$ cat src/rtl/pipe_barrel_pkg.sv
// Shared types and helpers for the pipelined barrel shifter.
package pipe_barrel_pkg;

   localparam int OP_W = 2;

   typedef enum logic [OP_W-1:0] {
      LSL = 2'b00,
      LSR = 2'b01,
      ASR = 2'b10,
      ROR = 2'b11
   } shift_op_t;

   // Number of register stages: one per REG_EVERY mux levels, last level always registered.
   function automatic int latency(input int width, input int reg_every);
      int levels;
      levels = $clog2(width);
      return (levels + reg_every - 1) / reg_every;
   endfunction

endpackage

$ cat src/rtl/barrel_level.sv
// One combinational mux level of the barrel shifter: shifts by DIST when enabled
// and folds any bits pushed out by LSR/ASR into the running sticky flag.
module barrel_level
   import pipe_barrel_pkg::*;
#(
   parameter int WIDTH = 24,
   parameter int DIST  = 1
) (
   input  logic [WIDTH-1:0] data_in,
   input  shift_op_t        op,
   input  logic             en,
   input  logic             sticky_in,
   output logic [WIDTH-1:0] data_out,
   output logic             sticky_out
);

   // Select the shifted word for this level's distance and accumulate sticky.
   always_comb begin
      data_out   = data_in;
      sticky_out = sticky_in;
      if (en) begin
         case (op)
            LSL: data_out = data_in << DIST;
            LSR: begin
               data_out   = data_in >> DIST;
               sticky_out = sticky_in | (|data_in[DIST-1:0]);
            end
            ASR: begin
               data_out   = $signed(data_in) >>> DIST;
               sticky_out = sticky_in | (|data_in[DIST-1:0]);
            end
            ROR: data_out = {data_in[DIST-1:0], data_in[WIDTH-1:DIST]};
            default: data_out = data_in;
         endcase
      end
   end

endmodule

$ cat src/rtl/pipe_barrel_shifter.sv
// Pipelined barrel shifter (LSL/LSR/ASR/ROR) with sticky output and a
// valid/ready stream. A register follows every REG_EVERY mux levels and the
// final level; the whole pipe stalls together when the output is blocked.
module pipe_barrel_shifter
   import pipe_barrel_pkg::*;
#(
   parameter int  WIDTH     = 24,
   parameter int  REG_EVERY = 2,
   parameter int  TAG_W     = 4,
   localparam int SW        = $clog2(WIDTH)
) (
   input  logic             clk,
   input  logic             rst,
   input  logic             in_valid,
   output logic             in_ready,
   input  logic [WIDTH-1:0] in_data,
   input  logic [SW-1:0]    in_amt,
   input  logic [1:0]       in_op,
   input  logic [TAG_W-1:0] in_tag,
   output logic             out_valid,
   input  logic             out_ready,
   output logic [WIDTH-1:0] out_data,
   output logic             out_sticky,
   output logic [TAG_W-1:0] out_tag
);

   localparam int LEVELS = SW;
   localparam int LAT    = latency(WIDTH, REG_EVERY);
   localparam logic [SW:0] WIDTH_EXT = (SW+1)'(WIDTH);

   // src_*[k] feeds mux level k; src_*[LEVELS] is the final registered result.
   logic [WIDTH-1:0] src_data   [0:LEVELS];
   shift_op_t        src_op     [0:LEVELS];
   logic [SW-1:0]    src_amt    [0:LEVELS];
   logic             src_sticky [0:LEVELS];
   logic [TAG_W-1:0] src_tag    [0:LEVELS];

   logic [LAT-1:0]   stage_valid;
   logic             advance;
   logic             accept;
   shift_op_t        op_in;
   logic [SW:0]      amt_ext;

   // Global stall: everything moves only when the output slot is free or draining.
   assign advance   = !out_valid || out_ready;
   assign in_ready  = advance;
   assign accept    = in_valid && advance;
   assign out_valid = stage_valid[LAT-1];

   // Input stage: a rotate by amt >= WIDTH equals a rotate by amt-WIDTH, and
   // amt < 2*WIDTH, so one conditional subtract suffices. Shifts keep the raw
   // amount; accumulated distance >= WIDTH naturally flushes every bit.
   assign op_in         = shift_op_t'(in_op);
   assign amt_ext       = {1'b0, in_amt};
   assign src_data[0]   = in_data;
   assign src_op[0]     = op_in;
   assign src_sticky[0] = 1'b0;
   assign src_tag[0]    = in_tag;
   assign src_amt[0]    = (op_in == ROR && amt_ext >= WIDTH_EXT) ?
                          SW'(amt_ext - WIDTH_EXT) : in_amt;

   for (genvar gi = 0; gi < LEVELS; gi++) begin : g_level
      logic [WIDTH-1:0] lvl_data;
      logic             lvl_sticky;

      barrel_level #(
         .WIDTH (WIDTH),
         .DIST  (1 << gi)
      ) u_level (
         .data_in    (src_data[gi]),
         .op         (src_op[gi]),
         .en         (src_amt[gi][gi]),
         .sticky_in  (src_sticky[gi]),
         .data_out   (lvl_data),
         .sticky_out (lvl_sticky)
      );

      if (((gi + 1) % REG_EVERY == 0) || (gi == LEVELS - 1)) begin : g_reg
         localparam int STG = gi / REG_EVERY;

         logic             valid_d;
         logic             valid_reg;
         logic [WIDTH-1:0] data_reg;
         logic             sticky_reg;
         shift_op_t        op_reg;
         logic [SW-1:0]    amt_reg;
         logic [TAG_W-1:0] tag_reg;

         if (STG == 0) begin : g_first
            assign valid_d = accept;
         end else begin : g_next
            assign valid_d = stage_valid[STG-1];
         end

         // Pipeline register: loads the whole beat on advance, holds on stall.
         always_ff @(posedge clk or posedge rst) begin
            if (rst) begin
               valid_reg  <= 1'b0;
               data_reg   <= '0;
               sticky_reg <= 1'b0;
               op_reg     <= LSL;
               amt_reg    <= '0;
               tag_reg    <= '0;
            end else if (advance) begin
               valid_reg  <= valid_d;
               data_reg   <= lvl_data;
               sticky_reg <= lvl_sticky;
               op_reg     <= src_op[gi];
               amt_reg    <= src_amt[gi];
               tag_reg    <= src_tag[gi];
            end
         end

         assign stage_valid[STG] = valid_reg;
         assign src_data[gi+1]   = data_reg;
         assign src_sticky[gi+1] = sticky_reg;
         assign src_op[gi+1]     = op_reg;
         assign src_amt[gi+1]    = amt_reg;
         assign src_tag[gi+1]    = tag_reg;
      end else begin : g_comb
         assign src_data[gi+1]   = lvl_data;
         assign src_sticky[gi+1] = lvl_sticky;
         assign src_op[gi+1]     = src_op[gi];
         assign src_amt[gi+1]    = src_amt[gi];
         assign src_tag[gi+1]    = src_tag[gi];
      end
   end

   assign out_data   = src_data[LEVELS];
   assign out_sticky = src_sticky[LEVELS];
   assign out_tag    = src_tag[LEVELS];

   // Op and amount are carried into the last register for uniformity but not consumed.
   logic unused_tail;
   assign unused_tail = ^{src_op[LEVELS], src_amt[LEVELS]};

endmodule
$ cat config.mk
export PLATFORM = asap7
export DESIGN_NAME = pipe_barrel_shifter
export DESIGN_NICKNAME = d
export VERILOG_FILES = /design/src/rtl/pipe_barrel_pkg.sv /design/src/rtl/barrel_level.sv /design/src/rtl/pipe_barrel_shifter.sv
export SDC_FILE = /design/constraint.sdc
export NUM_CORES = 1
export LEC_CHECK = 0
export ABC_AREA = 0
export CORE_ASPECT_RATIO = 1.4
export CORE_MARGIN = 2.5
export CORE_UTILIZATION = 50
export CORNER = BC
export DETAILED_ROUTE_END_ITERATION = 8
export DONT_BUFFER_PORTS = 1
export PLACE_DENSITY = 0.68
export SETUP_SLACK_MARGIN = 20.0
export SLEW_MARGIN = 15
export SYNTH_ARGS = -nofsm -noshare
export SYNTH_HDL_FRONTEND = slang
export SYNTH_SLANG_ARGS = --single-unit
$ cat constraint.sdc
# times in ps, capacitances in fF
create_clock -name clk -period 510 [get_ports clk]
set_input_delay 102 -clock clk [delete_from_list [all_inputs] [get_ports clk]]
set_output_delay 102 -clock clk [all_outputs]
set_load 1 [all_outputs]
$ cat asap7_excerpts/config.mk
# Some lines of asap7/config.mk
# The design's config.mk overrides what is set with ?=.
export DONT_USE_CELLS          = *x1p*_ASAP7* *xp*_ASAP7*
export DONT_USE_CELLS          += SDF* ICG*
export PLACE_DENSITY ?= 0.60
export MIN_ROUTING_LAYER       ?= M2
export MIN_CLK_ROUTING_LAYER   ?= M4
export MAX_ROUTING_LAYER       ?= M7
$ cat asap7_excerpts/tech.lef
# Some lines of asap7/lef/asap7_tech_1x_201209.lef
LAYER M2
  TYPE ROUTING ;
  DIRECTION HORIZONTAL ;
  WIDTH 0.018 ;
  PITCH 0.045 0.036 ;
END M2
LAYER M3
  TYPE ROUTING ;
  DIRECTION VERTICAL ;
  PITCH 0.036 ;
  WIDTH 0.018 ;
END M3
LAYER M4
  TYPE ROUTING ;
  DIRECTION HORIZONTAL ;
  PITCH 0.048 ;
  WIDTH 0.024 ;
END M4
LAYER M5
  TYPE ROUTING ;
  DIRECTION VERTICAL ;
  PITCH 0.048 ;
  WIDTH 0.024 ;
END M5
LAYER M6
  TYPE ROUTING ;
  DIRECTION HORIZONTAL ;
  PITCH 0.064 ;
  WIDTH 0.032 ;
END M6
LAYER M7
  TYPE ROUTING ;
  DIRECTION VERTICAL ;
  PITCH 0.064 ;
  WIDTH 0.032 ;
  TYPE ROUTING ;
  DIRECTION VERTICAL ;
END M7
# Some lines of asap7/lef/asap7sc7p5t_28_R_1x_220121a.lef
SITE asap7sc7p5t
  CLASS CORE ;
  SIZE 0.054 BY 0.270 ;
END asap7sc7p5t
$ cat asap7_excerpts/setRC.tcl
# Some lines of asap7/setRC.tcl
# kohm/um and fF/um, for estimates until the routed wires are extracted.
set_layer_rc -layer M2 -resistance 4.62311E-02 -capacitance 1.84542E-01
set_layer_rc -layer M3 -resistance 3.63251E-02 -capacitance 1.53955E-01
set_layer_rc -layer M4 -resistance 2.03083E-02 -capacitance 1.89434E-01
set_layer_rc -layer M5 -resistance 1.93005E-02 -capacitance 1.71593E-01
set_layer_rc -layer M6 -resistance 1.18619E-02 -capacitance 1.76146E-01
set_layer_rc -layer M7 -resistance 1.25311E-02 -capacitance 1.47030E-01
set_wire_rc -signal -resistance 3.23151E-02 -capacitance 1.73323E-01
set_wire_rc -clock -resistance 5.13971E-02 -capacitance 1.44549E-01
$ cat asap7_excerpts/cells.lib
/* Excerpt of the cell library that the flow read, with its values unchanged. It holds, for a
   selection of cell families, the type with the most instances after synthesis (run 1). Some cells
   of the worst setup path after synthesis (run 1) are included. Some of that path's arcs have their
   delay table, in full. The other tables are samples, cut to their first index points. Units and
   nominal conditions, the same in each file, are given once. Everything else is left out. */
/* asap7/lib/NLDM/asap7sc7p5t_AO_RVT_FF_nldm_211120.lib.gz */
library (asap7sc7p5t_AO_RVT_FF_nldm_211120) {
  delay_model : table_lookup;
  capacitive_load_unit (1,ff);
  leakage_power_unit : "1pW";
  time_unit : "1ps";
  voltage_unit : "1V";
  nom_temperature : 0;
  nom_voltage : 0.77;
  operating_conditions (PVT_0P77V_0C) {
    process : 1;
    temperature : 0;
    voltage : 0.77;
  }
  cell (AO21x1_ASAP7_75t_R) {
    area : 0.08748;
    leakage_power () {
      value : 82.0151;
    }
    pin (Y) {
      direction : output;
      function : "(A1 * A2) + (B)";
      max_capacitance : 46.08;
    }
    pin (A1) {
      direction : input;
      capacitance : 0.620008;
      rise_capacitance : 0.620008;
      fall_capacitance : 0.611597;
    }
    pin (A2) {
      direction : input;
      capacitance : 0.634173;
      rise_capacitance : 0.634173;
      fall_capacitance : 0.634001;
    }
    pin (B) {
      direction : input;
      capacitance : 0.634463;
      rise_capacitance : 0.626818;
      fall_capacitance : 0.634463;
    }
  }
}
/* asap7/lib/NLDM/asap7sc7p5t_INVBUF_RVT_FF_nldm_220122.lib.gz */
library (asap7sc7p5t_INVBUF_RVT_FF_nldm_211120) {
  lu_table_template (delay_template_7x7_x1) {
    variable_1 : input_net_transition;
    variable_2 : total_output_net_capacitance;
  }
  cell (BUFx2_ASAP7_75t_R) {
    area : 0.0729;
    pin (Y) {
      direction : output;
      function : "A";
      max_capacitance : 92.16;
      timing () {
        related_pin : "A";
        timing_sense : positive_unate;
        timing_type : combinational;
        cell_rise (delay_template_7x7_x1) {
          index_1 ("5, 10, 20, 40, 80, 160, 320");
          index_2 ("1.44, 2.88, 5.76, 11.52, 23.04, 46.08, 92.16");
          values ( \
            "12.833, 15.1458, 19.2469, 27.0069, 42.2618, 72.6543, 133.354", \
            "14.375, 16.6819, 20.7855, 28.5441, 43.7948, 74.1835, 134.892", \
            "17.1077, 19.4002, 23.4934, 31.2509, 46.5124, 76.8973, 137.61", \
            "20.8177, 23.184, 27.2907, 35.1222, 50.3904, 80.7705, 141.482", \
            "25.6039, 28.1015, 32.3042, 40.0777, 55.4388, 85.8452, 146.558", \
            "31.6728, 34.398, 38.8072, 46.5747, 61.8341, 92.0182, 152.527", \
            "38.4882, 41.6179, 46.4592, 54.3858, 69.8277, 100.137, 160.306" \
          );
        }
      }
    }
    pin (A) {
      direction : input;
      capacitance : 0.577042;
      rise_capacitance : 0.577042;
      fall_capacitance : 0.576706;
    }
  }
  cell (INVx1_ASAP7_75t_R) {
    area : 0.04374;
    leakage_power () {
      value : 32.6162;
    }
    pin (Y) {
      direction : output;
      function : "!A";
      max_capacitance : 46.08;
    }
    pin (A) {
      direction : input;
      capacitance : 0.683716;
      rise_capacitance : 0.683678;
      fall_capacitance : 0.683716;
    }
  }
  cell (INVx2_ASAP7_75t_R) {
    area : 0.05832;
    pin (Y) {
      direction : output;
      function : "!A";
      max_capacitance : 92.16;
      timing () {
        related_pin : "A";
        timing_sense : negative_unate;
        timing_type : combinational;
        cell_rise (delay_template_7x7_x1) {
          index_1 ("5, 10, 20, 40, 80, 160, 320");
          index_2 ("1.44, 2.88, 5.76, 11.52, 23.04, 46.08, 92.16");
          values ( \
            "4.89116, 6.83512, 10.7036, 18.2808, 33.4802, 63.7118, 124.294", \
            "6.27745, 8.52927, 12.3304, 19.9639, 35.1223, 65.3697, 125.889", \
            "8.25895, 11.2629, 15.8389, 23.4689, 38.5453, 68.7406, 129.233", \
            "10.978, 14.9511, 21.1601, 30.3434, 45.7047, 75.9444, 136.188", \
            "14.7425, 20.1642, 28.4331, 40.8575, 59.4439, 89.9515, 150.031", \
            "20.3441, 27.3995, 38.5863, 55.3843, 80.322, 117.479, 178.268", \
            "28.7247, 38.2065, 52.6754, 75.2637, 109.333, 159.068, 234.122" \
          );
        }
      }
    }
    pin (A) {
      direction : input;
      capacitance : 1.32045;
      rise_capacitance : 1.31949;
      fall_capacitance : 1.32045;
    }
  }
}
/* asap7/lib/NLDM/asap7sc7p5t_OA_RVT_FF_nldm_211120.lib.gz */
library (asap7sc7p5t_OA_RVT_FF_nldm_211120) {
  power_lut_template (power_template_7x7_x1) {
    variable_1 : input_transition_time;
    variable_2 : total_output_net_capacitance;
  }
  cell (OA211x2_ASAP7_75t_R) {
    area : 0.11664;
    leakage_power () {
      value : 109.87;
    }
    pin (Y) {
      direction : output;
      function : "(A1 * B * C) + (A2 * B * C)";
      max_capacitance : 92.16;
      internal_power () {
        related_pin : "C";
        when : "(!A1 * A2 * B)";
        rise_power (power_template_7x7_x1) {
          index_1 ("5, 10");
          index_2 ("1.44, 2.88, 5.76");
          values ( \
            "0.241871, 0.248194, 0.257926", \
            "0.239628, 0.245737, 0.255553" \
          );
        }
      }
    }
    pin (A1) {
      direction : input;
      capacitance : 0.541166;
      rise_capacitance : 0.536639;
      fall_capacitance : 0.541166;
    }
    pin (A2) {
      direction : input;
      capacitance : 0.570419;
      rise_capacitance : 0.570067;
      fall_capacitance : 0.570419;
    }
    pin (B) {
      direction : input;
      capacitance : 0.437017;
      rise_capacitance : 0.437017;
      fall_capacitance : 0.430291;
    }
    pin (C) {
      direction : input;
      capacitance : 0.447261;
      rise_capacitance : 0.447261;
      fall_capacitance : 0.439142;
    }
  }
}
/* asap7/lib/NLDM/asap7sc7p5t_SEQ_RVT_FF_nldm_220123.lib */
library (asap7sc7p5t_SEQ_RVT_FF_nldm_220123) {
  power_lut_template (passive_power_template_7x1) {
    variable_1 : input_transition_time;
  }
  cell (DFFASRHQNx1_ASAP7_75t_R) {
    area : 0.37908;
    leakage_power () {
      value : 190.671;
    }
    pin (QN) {
      direction : output;
      function : "IQN";
      max_capacitance : 46.08;
    }
    pin (CLK) {
      direction : input;
      capacitance : 0.503152;
      rise_capacitance : 0.503152;
      fall_capacitance : 0.502958;
      internal_power () {
        when : "(!D * !RESETN * !SETN * !QN)";
        rise_power (passive_power_template_7x1) {
          index_1 ("5, 10, 20");
          values ( \
            "0.3345, 0.32966, 0.324972" \
          );
        }
      }
    }
    pin (D) {
      direction : input;
      capacitance : 0.623429;
      rise_capacitance : 0.623429;
      fall_capacitance : 0.620511;
    }
    pin (RESETN) {
      direction : input;
      capacitance : 0.802909;
      rise_capacitance : 0.802909;
      fall_capacitance : 0.800303;
    }
    pin (SETN) {
      direction : input;
      capacitance : 1.16446;
      rise_capacitance : 1.16211;
      fall_capacitance : 1.16446;
    }
    ff (IQN,IQNN) {
      clear : "!SETN";
      clocked_on : "CLK";
      next_state : "!D";
      preset : "!RESETN";
    }
  }
}
* Yosys cells after proc, flatten, opt, wreduce, memory -nomap -nowiden
Index checks and enable logic that the tools add are counted.
Word-level totals: bits in registers 104, bits of input ports 39, output and inout port bits 31, logic and storage cells 66
Cells by class: add/subtract/negate cells 1, magnitude comparators 1, equality and inequality tests 9, mux-type cells 21, bitwise logic cells 4, reductions and logical operators 14
Operator list (number):
- one-hot mux 24 bit (4 select lines) | 5
- two-way mux 24 bit | 5
- OR reduction 16 bit | 1
- equality test 2 bit (second input constant) | 6
- two-way mux 1 bit | 10
- OR reduction 2 bit | 4
- OR reduction 8 bit | 1
- equality test 2 x 1 -> 1 bit (second input constant) | 3
- logical NOT 2 bit | 3
- >= comparator 5 bit (second input constant) | 1
- two-way mux 5 bit | 1
- subtractor 5 bit (second input constant) | 1
- bitwise OR 1 bit | 4
- OR reduction 4 bit | 1
- logical AND 1 bit | 2
- logical NOT 1 bit | 1
- logical OR 1 bit | 1

* Longest topological paths before layout
Gate-level depths: netlist (run 1).
word-level depth 8, depth in mapped cells 8, gate-level depth less buffers 6

* Hierarchy
A second synthesis (run 1) with hierarchy kept.
Second synthesis, totals: cell total of the unflattened synthesis 854, area total of the unflattened synthesis 107.790 µm²
Modules (own cells, without submodules):
- pipe_barrel_shifter | instances 1, cells each 424, area each 63.598 µm², sequential area each 37.150 µm²
- barrel_level (g_level[2].u_level) | instances 1, cells each 107, area each 10.016 µm², sequential area each 0.000 µm²
- barrel_level (g_level[0].u_level) | instances 1, cells each 85, area each 9.404 µm², sequential area each 0.000 µm²
- barrel_level (g_level[1].u_level) | instances 1, cells each 86, area each 9.200 µm², sequential area each 0.000 µm²
- barrel_level (g_level[3].u_level) | instances 1, cells each 82, area each 8.529 µm², sequential area each 0.000 µm²
- barrel_level (g_level[4].u_level) | instances 1, cells each 70, area each 7.042 µm², sequential area each 0.000 µm²

* Worst setup path before layout (run 1)
Ideal clock, no wire load.
kind input to output, from in out_ready, to out in_ready, data arrival time 201.4 ps, required time 408.0 ps, path slack 206.6 ps, stages on the path 5, buffers on the path 3, path through NOR2x2 INVx2 BUFx2 BUFx3 BUFx3
On the way: word-level cells in the longest chain between the ends 1
Ends and longest elaborated chain:
- start: declaration | RTL line pipe_barrel_shifter.sv:21 | input logic out_ready,
- logical OR 1 bit | RTL line pipe_barrel_shifter.sv:45 | assign advance = !out_valid || out_ready;
- end: declaration | RTL line pipe_barrel_shifter.sv:15 | output logic in_ready,
Every way passes these cells.

* Worst setup path in the final report (run 1)
from reg g_level[4].g_reg.valid_reg, in the netlist out_valid, to out in_ready
On the way: word-level cells in the longest chain between the ends 2
Ends and longest elaborated chain:
- start: declaration | RTL line pipe_barrel_shifter.sv:82 | logic valid_reg;
- start signal: assignment | RTL line pipe_barrel_shifter.sv:105 | valid_reg <= valid_d;
- logical NOT 1 bit | RTL line pipe_barrel_shifter.sv:45
- logical OR 1 bit | RTL line pipe_barrel_shifter.sv:45
Every way passes these cells.

* Cells and area after synthesis (run 1), for the excerpt's cell types
Cells by type:
- DFFASRHQNx1 | number 98, area of all instances 37.150 µm²
- AO21x1 | number 89, area of all instances 7.786 µm²
- OA211x2 | number 71, area of all instances 8.281 µm²
- INVx1 | number 70, area of all instances 3.062 µm²
- BUFx2 | number 57, area of all instances 4.155 µm²
- INVx2 | number 1, area of all instances 0.058 µm²
- types not in the excerpt (31) | number 435, area of all instances 45.562 µm²
- total | number 821, area of all instances 106.055 µm²

* Worst setup path after synthesis (run 1), arc by arc
Ideal clock, no wire load.
Launch: kind input to output, input arrival 102.0 ps
Arc by arc:
- NOR2x2 | arc B to Y, edge in and out rise to fall, input transition 0.0 ps, load 5.39 fF, cell delay 9.2 ps
- INVx2 | arc A to Y, edge in and out fall to rise, input transition 21.5 ps, load 5.98 fF, cell delay 16.5 ps
- BUFx2 | arc A to Y, edge in and out rise to rise, input transition 21.9 ps, load 6.83 fF, cell delay 25.3 ps
- BUFx3 | arc A to Y, edge in and out rise to rise, input transition 23.3 ps, load 8.38 fF, cell delay 23.4 ps
- BUFx3 | arc A to Y, edge in and out rise to rise, input transition 20.0 ps, load 10.75 fF, cell delay 25.0 ps
At the end point: data arrival time 201.4 ps, required time 408.0 ps, path slack 206.6 ps

==> results.yml, run 1 <==
drt:
  wl_per_cell_um: 2.55
  dr.first_iter.drc_count: 342
  vias_per_cell: 8.12
  wirelength_um: 2530
  first_pass_iters: 5
  drc: 0
  ant_nets: 0
  num_vias: 8049
global_routing:
  use_m2_pct: 14.1
  grt_pass1_vias: 7140
  grt_max_degree: 99
  busiest_layer: "M3"
  gr-usage-m4_pct: 2.54
  grtUsageTotal_pct: 7.65
  overflow: 0
  grt_pass1_wl_um: 3890
  m3_usage_pct: 17.4
synth:
  synth.most_common_cell: "DFFASRHQNx1"
  synth_seq_area_share_pct: 35.0
  synth_cells: 821
  synth_commonest_cells: "DFFASRHQNx1, AO21x1, OA211x2"
  ys_ff_latch: 98
  syn_area_um2: 106
  yosys.cell_types.count: 37
  synth_area_leaders: "DFFASRHQNx1, OA211x2, AO21x1, OA21x2, BUFx2"
  async_flop_share_pct: 100
  synth_top_cell_area_share_pct: 35.0
  yosysWarningCount: 1
  syn_area_per_cell_um2: 0.129
  synthFlopType: "DFFASRHQNx1"
  synth_top_cell_by_area: "DFFASRHQNx1"
placement:
  dpl_cell_area_um2: 109
  hpwl_um: 1950
  gp_congestion: 0.608
  place_ws_ps: 144
  io_buffers: 0
run:
  cap_viol_max_count: 0
clock_network:
  cts-resized-gates: 0
  cts-htree-levels: 3
  cts_setup_buffers: 0
  path_clk_slew_ps: 23
  cts.sinks: 98
  clk_latency_ps: 52
  numCtsBuffers: 9
  max-clock-path-buffers: 2
  root_buffer: "BUFx4"
  cts_tree: "built"
  hold_buffers: 0
timing:
  relSlewSlack_pct: 40.5
  finalSetupViolations: 0
  fmax_ghz: 2.96
  post-route-period-util_pct: 66.4
  fin_crit_ps: 338
  final_hold_viol_count: 0
  layout_setup_ws_ps: 172
  fin_worst_skew_ps: 5.16
  worstMarginPinSlew_ps: 190
  rsz0062_at_grt: "no"
  setup_tns_ps: 0
  slew_viol_final: 0
pwr:
  total_leakage_power_nw: 52.2
  p_per_area_nw_per_um2: 12300
  ir_drop_uv: 3500
worst_setup_path:
  crit_path_cell_trace: "NOR2x2 > INVx2"
  slowest_stage: "INVx2"
  cp-start-kind: "flop"
  worstPathArrival_ps: 236
  worst-path-buf-inv: 1
  critPathMaxStageDelay_ps: 73
  worst-path-max-fanout: 33
  worstSetupEndpointType: "output pin"
  crit_family: "buffers and inverters"
  critPathKind: "flop to output pin"
  crit_required_ps: 408
floorplanning:
  dieArea_um2: 385
  die_w_um: 17.3
  io_pins: 70
  rows: 63
  core_area_um2: 209
  die_y_um: 22.2
  initial_core_util_pct: 50.9
worst_hold_path:
  min_path_type: "flop to flop"
cells_and_area:
  seq_area_um2: 37.1
  area_delta_synth_final_pct: 4.06
  drive_gt1_share_pct: 29.5
  fill_cells: 1122
  utilization_pct: 52.9
  fin_area_um2: 110
  finalNetCount: 900
  largest_reg_flops: 48
  multi_input_area_um2: 59.5
  antenna_cells: 0
run_status:
  status: "complete, no violations"
==> where the power goes <==
part,total (mW),internal (mW),leakage [nW],switching [mW]
clock,0.158,0.0518,1.14,0.106
sequential,0.577,0.436,11.6,0.140
combinational,0.620,0.301,39.4,0.318
==> final timing paths <==
| kind | endpoint | cells past startpoint | slack, ps | start |
|---|---|---|---|---|
| hold reg to reg | out_valid$_DFFE_PP0P_ | 1 | 36 | g_level[3].g_reg.valid_reg$_DFFE_PP0P_ |
| setup / recovery | in_ready | 2 | 172 | out_valid$_DFFE_PP0P_ |
| max in group asynchronous | g_level[1].g_reg.data_reg[20]$_DFFE_PP0P_ | 2 | 400 | rst |
| min in group asynchronous | out_data[0]$_DFFE_PP0P_ | 2 | 57 | rst |
| hold / removal | out_valid$_DFFE_PP0P_ | 1 | 36 | g_level[3].g_reg.valid_reg$_DFFE_PP0P_ |
| setup reg to reg | g_level[1].g_reg.data_reg[23]$_DFFE_PP0P_ | 6 | 172 | out_valid$_DFFE_PP0P_ |
==> cell usage in the layout, fill, tap and decap left out, drive strengths merged, types with 2 or more instances in the layout <==
cell type,n
AO221,22
AO32,4
OAI21,25
AND4,9
OA22,6
OA211,71
OR4,6
OA222,2
DFFASRHQN,98
AND2,44
OA33,5
AND3,20
AOI21,26
OAI22,6
OR3,46
TIEHI,98
NAND2,45
OA21,67
AO22,3
NOR3,2
AO21,89
OR2,31
NOR2,23
INV,76
AOI22,9
BUF,18
AOI211,8
==> area by class of cell <==
| type | count | share of cell area (%) |
|---|---|---|
| tap | 126 | 3.33 |
| multi-input combinational | 574 | 54.0 |
| inverter | 71 | 2.84 |
| tie | 98 | 3.88 |
| timing repair buffer | 9 | 0.766 |
| clock buffer | 9 | 0.832 |
| sequential | 98 | 33.7 |
| clock inverter | 6 | 0.727 |
==> per-layer routing <==
layer  part of all wire (%)  wire [um]
M7                        0          0
M6                        0          0
M5                      4.8        121
M4                       11        277
M3                       55       1380
M2                       30        748
==> metrics by stage <==
step	total power [mW]	hold WS (ps)	instances
finish	1.35	36.5	991
global route	1.40	38.1	991
CTS	1.36	36.8	991
detailed placement	1.21	36.9	976
global placement	1.20	36.7	976
floorplan	1.14	35.6	918
==> cells by family (layout without fill, tap and decap cells) <==
group,count (synthesis),in the layout,synth area share (%)
compound gates,345,345,36.7
flops,98,98,35.0
other cells,1,98,0.0412
buf+inv,148,95,8.78
simple gates,229,229,19.5
Note: power is estimated with default switching activity, not from simulation.
==> run 2, diff against run 1 <==
==> constraint.sdc (replaced) <==
# times in ps, capacitances in fF
create_clock -name clk -period 320 [get_ports clk]
set_input_delay 64 -clock clk [delete_from_list [all_inputs] [get_ports clk]]
set_output_delay 64 -clock clk [all_outputs]
set_load 1 [all_outputs]
==> results.yml, run 2 (same netlist as run 1, synthesis figures left out) <==
run_status:
  status: "complete, no violations"
pwr:
  ir_drop_uv: 6450
  p_per_area_nw_per_um2: 19500
  finalPower_mw: 2.17
  total_leakage_power_nw: 52.9
worst_setup_path:
  worst-path-stages: 6
  cp-start-kind: "flop"
  crit_family: "buffers and inverters"
  crit_path_cell_trace: "BUFx6f > INVx1 > AND2x2 > OA33x2 > OA211x2 > AOI21x1"
  rrSetupSlack_ps: 58
  r2r-end: "g_level[3].g_reg.data_reg[8]$_DFFE_PP0P_"
  critPathKind: "flop to flop"
  worstSetupEndpointType: "flop"
  worstSetupStartpoint: "g_level[1].g_reg.amt_reg[2]$_DFFE_PP0P_"
  endpoint: "g_level[3].g_reg.data_reg[8]$_DFFE_PP0P_"
  rr_worst_depth: 6
  crit_required_ps: 356
  worst-path-buf-inv: 2
  critPathMaxStageDelay_ps: 60
  slowest_stage: "INVx1"
  worstPathArrival_ps: 297
  worst-path-max-fanout: 60
  r2r_start: "g_level[1].g_reg.amt_reg[2]$_DFFE_PP0P_"
global_routing:
  overflow: 0
  use_m2_pct: 14.0
  grt_pass1_vias: 7111
  busiest_layer: "M3"
  grt_pass1_wl_um: 3830
  grtUsageTotal_pct: 7.54
  gr-usage-m4_pct: 2.43
  grt_max_degree: 89
  m3_usage_pct: 17.2
floorplanning:
  dieArea_um2: 385
  die_y_um: 22.2
  die_w_um: 17.3
  initial_core_util_pct: 50.9
  rows: 63
  io_pins: 70
  core_area_um2: 209
timing:
  setup_tns_ps: 0
  rsz0062_at_grt: "no"
  layout_setup_ws_ps: 58.5
  fmax_ghz: 3.82
  final_hold_viol_count: 0
  fin_worst_skew_ps: 4.91
  post-route-period-util_pct: 81.7
  relSlewSlack_pct: 52.2
  whs_ps: 11.6
  fin_crit_ps: 262
  finalSetupViolations: 0
  worstMarginPinSlew_ps: 153
  slew_viol_final: 0
cells_and_area:
  fill_cells: 1120
  area_delta_synth_final_pct: 4.80
  largest_reg_flops: 48
  drive_gt1_share_pct: 30.0
  stdcell_count: 997
  mostFrequentLayoutCells: "DFFASRHQNx1, TIEHIx1, AO21x1"
  finalNetCount: 905
  antenna_cells: 0
drt:
  dr.first_iter.drc_count: 358
  vias_per_cell: 7.99
  ant_nets: 0
  first_pass_iters: 5
  num_vias: 7965
  drc: 0
  wirelength_um: 2480
  wl_per_cell_um: 2.49
clock_network:
  cts_setup_buffers: 0
  root_buffer: "BUFx4"
  path_clk_slew_ps: 23
  hold_buffers: 0
  clk_latency_ps: 51
  max-clock-path-buffers: 2
  cts_tree: "built"
  cts-resized-gates: 0
  cts-htree-levels: 3
  numCtsBuffers: 9
  cts.sinks: 98
placement:
  io_buffers: 0
  placedCellCount: 981
  gp_congestion: 0.656
  place_ws_ps: 77.9
  hpwl_um: 1960
worst_hold_path:
  min_path_type: "primary input to flop"
run:
  cap_viol_max_count: 0
-- run 2: cell count changes in the layout (fill, tap and decap cells not counted) --
cell	delta
BUFx6f	+3
BUFx3	+2
BUFx8	+1
-- run 2: how the worst min path moves through the flow --
stage	start	endpoint	slack, ps	depth (start not counted)
6_report	in_tag[2]	g_level[1].g_reg.tag_reg[2]$_DFFE_PP0P_	12	1
5_1_grt	in_tag[1]	g_level[1].g_reg.tag_reg[1]$_DFFE_PP0P_	9	1
4_1_cts	in_tag[1]	g_level[1].g_reg.tag_reg[1]$_DFFE_PP0P_	10	1
3_5_place_dp	g_level[3].g_reg.valid_reg$_DFFE_PP0P_	out_valid$_DFFE_PP0P_	37	1
3_3_place_gp	g_level[3].g_reg.valid_reg$_DFFE_PP0P_	out_valid$_DFFE_PP0P_	36	1
2_1_floorplan	g_level[3].g_reg.valid_reg$_DFFE_PP0P_	out_valid$_DFFE_PP0P_	36	1
-- run 2: final cells by class --
cell class / instances / area, um^2 / share of cell area [%]
flip-flops and latches: 98 / 37.1 / 33.4
tie cells: 98 / 4.29 / 3.86
clock buffers: 10 / 1.09 / 0.984
multi-input cells: 574 / 59.5 / 53.6
clock inverters: 6 / 0.802 / 0.722
repair buffers: 14 / 1.46 / 1.31
well taps: 126 / 3.67 / 3.31
inverters: 71 / 3.13 / 2.82
-- run 2: routing by layer --
metal / vias up / wire [um] / part of all wire (%)
M6: 2 / 1 / 0.040
M3: 556 / 1350 / 54
M2: 4372 / 775 / 31
M7: - / 5 / 0.20
M4: 94 / 243 / 9.8
M1: 2938 / - / -
M5: 3 / 107 / 4.3
-- run 2: per-stage QoR --
stage          area [um^2]  util, %
2_1_floorplan          110        -
3_3_place_gp           109     52.4
3_5_place_dp           109     52.4
4_1_cts                111     53.3
5_1_grt                111     53.3
6_report               111     53.3
-- run 2: worst register-to-register path, stage delays in order (launching register included) --
cell	delay [ps]
DFFASRHQNx1	45
BUFx6f	26
INVx1	84
AND2x2	33
OA33x2	25
OA211x2	27
AOI21x1	9
-- run 2: where the power goes --
group	internal (mW)	switching (mW)	total, mW
Clock	0.0966	0.169	0.265
Combinational	0.480	0.519	1.00
Sequential	0.695	0.211	0.905
Total	1.27	0.898	2.17
==> run 3, diff against run 2 <==
==> constraint.sdc (replaced) <==
# times in ps, capacitances in fF
create_clock -name clk -period 245 [get_ports clk]
set_input_delay 49 -clock clk [delete_from_list [all_inputs] [get_ports clk]]
set_output_delay 49 -clock clk [all_outputs]
set_load 1 [all_outputs]
==> results.yml, run 3 (same netlist as run 1, synthesis figures left out) <==
run_status:
  status: "complete, no violations"
drt:
  route.m3.wl_um: 1400
  wl_m2_um: 782
  num_vias: 7976
  ant_nets: 0
  vias_per_cell: 7.88
  first_pass_iters: 4
  wirelength_um: 2530
  dr_wl_m4_um: 239
  drc: 0
  dr.first_iter.drc_count: 375
  wl_per_cell_um: 2.50
clock_network:
  cts_setup_buffers: 0
  max-clock-path-buffers: 2
  cts-htree-levels: 3
  path_clk_slew_ps: 23
  clk_latency_ps: 51
  cts.sinks: 98
  numCtsBuffers: 9
  cts_tree: "built"
  root_buffer: "BUFx4"
timing:
  rsz0062_at_grt: "no"
  fin_worst_skew_ps: 5.19
  relSlewSlack_pct: 64.8
  fin_crit_ps: 220
  final_hold_viol_count: 0
  fmax_ghz: 4.55
  post-route-period-util_pct: 89.7
  slew_viol_final: 0
  worstMarginPinSlew_ps: 113
  finalSetupViolations: 0
  setup_tns_ps: 0
worst_setup_path:
  critPathMaxStageDelay_ps: 67
  cp-start-kind: "flop"
  worstPathArrival_ps: 256
  critPathKind: "flop to flop"
  worstSetupEndpointType: "flop"
  rrSetupSlack_ps: 25
  worst-path-max-fanout: 30
  crit_required_ps: 281
  crit_path_cell_trace: "NAND2x1 > BUFx6f > OR3x1 > OA211x2 > AO32x1 > AOI21x1"
  slowest_stage: "DFFASRHQNx1"
pwr:
  power_switching_mw: 1.19
  p_per_area_nw_per_um2: 25400
  sw_frac_of_total_pct: 41.4
  seqPwrFrac_pct: 40.9
  ir_drop_uv: 8630
  clockPowerShare_pct: 12.3
  intPower_mw: 1.68
  finalPower_mw: 2.86
  total_leakage_power_nw: 54.1
  power_frac_comb_pct: 46.8
cells_and_area:
  largest_reg_flops: 48
  drive_gt1_share_pct: 31.2
  area_delta_synth_final_pct: 6.20
  mostFrequentLayoutCells: "DFFASRHQNx1, TIEHIx1, AO21x1"
  finalNetCount: 920
  antenna_cells: 0
placement:
  io_buffers: 0
  gp_congestion: 0.619
  hpwl_um: 2020
global_routing:
  grtUsageTotal_pct: 7.63
  grt_pass1_wl_um: 3880
  overflow: 0
  grt_pass1_vias: 7188
  grt_max_degree: 61
floorplanning:
  core_area_um2: 209
  io_pins: 70
  initial_core_util_pct: 50.9
  dieArea_um2: 385
  die_w_um: 17.3
  die_y_um: 22.2
  rows: 63
worst_hold_path:
  min_path_type: "primary input to flop"
run:
  cap_viol_max_count: 0
[run 3: worst paths after layout]
check / cells after the start / endpoint / from
max in group asynchronous: 3 / g_level[3].g_reg.data_reg[0]$_DFFE_PP0P_ / rst
min reg2reg: 1 / out_valid$_DFFE_PP0P_ / g_level[3].g_reg.valid_reg$_DFFE_PP0P_
min in group asynchronous: 2 / out_data[10]$_DFFE_PP0P_ / rst
max: 6 / g_level[3].g_reg.data_reg[20]$_DFFE_PP0P_ / g_level[1].g_reg.op_reg[1]$_DFFE_PP0P_
min: 1 / g_level[1].g_reg.op_reg[0]$_DFFE_PP0P_ / in_op[0]
max reg2reg: 6 / g_level[3].g_reg.data_reg[20]$_DFFE_PP0P_ / g_level[1].g_reg.op_reg[1]$_DFFE_PP0P_
[run 3: area by class of cell]
cell class	count	area [um^2]
multi-input combinational	574	59.5
sequential	98	37.1
inverter	71	3.16
timing repair buffer	29	2.89
clock inverter	5	0.758
tap	126	3.67
tie	98	4.29
clock buffer	11	1.17
fill	1126	95.9
[run 3: worst max-delay path: cells and delay by family (launching register included)]
kind | cells | cell delay [ps]
DFF | 1 | 67
AOI/OAI and AO/OA | 3 | 62
and+or+nand+nor | 2 | 42
buffers and inverters | 1 | 24
[run 3: timing repair]
item                                   CTS  global route
cloned                                   0             0
hold buffers                             8             0
resized for setup                        1             2
setup endpoints to repair                1             1
endpoints found under the hold margin   14             0
pin swaps                                0             0
[run 3: power by group through the flow]
stage               clock network, mW  logic [mW]  registers [mW]
floorplan                           0        1.26            1.12
global placement                    0        1.32            1.18
detailed placement                  0        1.33            1.19
CTS                             0.357        1.34            1.17
global route                    0.371        1.40            1.18
finish                          0.352        1.34            1.17
[run 3: metrics by stage]
stage                     util (%)  hold slack [ps]  cells  cell area, um^2  setup WS (ps)
final                         54.0             6.22   1012              113           25.1
after global routing          54.0             2.66   1012              113           22.0
after CTS                     54.0             3.06   1012              113           23.0
after detailed placement      52.8             37.2    988              110           34.6
after global placement        52.8             36.5    988              110           36.8
after floorplan                  -             35.6    918              110           43.7
[run 3: per-layer routing]
layer / part of all wire, % / vias up / global-route usage, %
M1: - / 2968 / -
M2: 31 / 4427 / 13.7
M3: 56 / 492 / 17.9
M4: 9.5 / 89 / 2.71
M5: 4.0 / 0 / 2.24
M6: 0 / 0 / 0
M7: 0 / - / 0
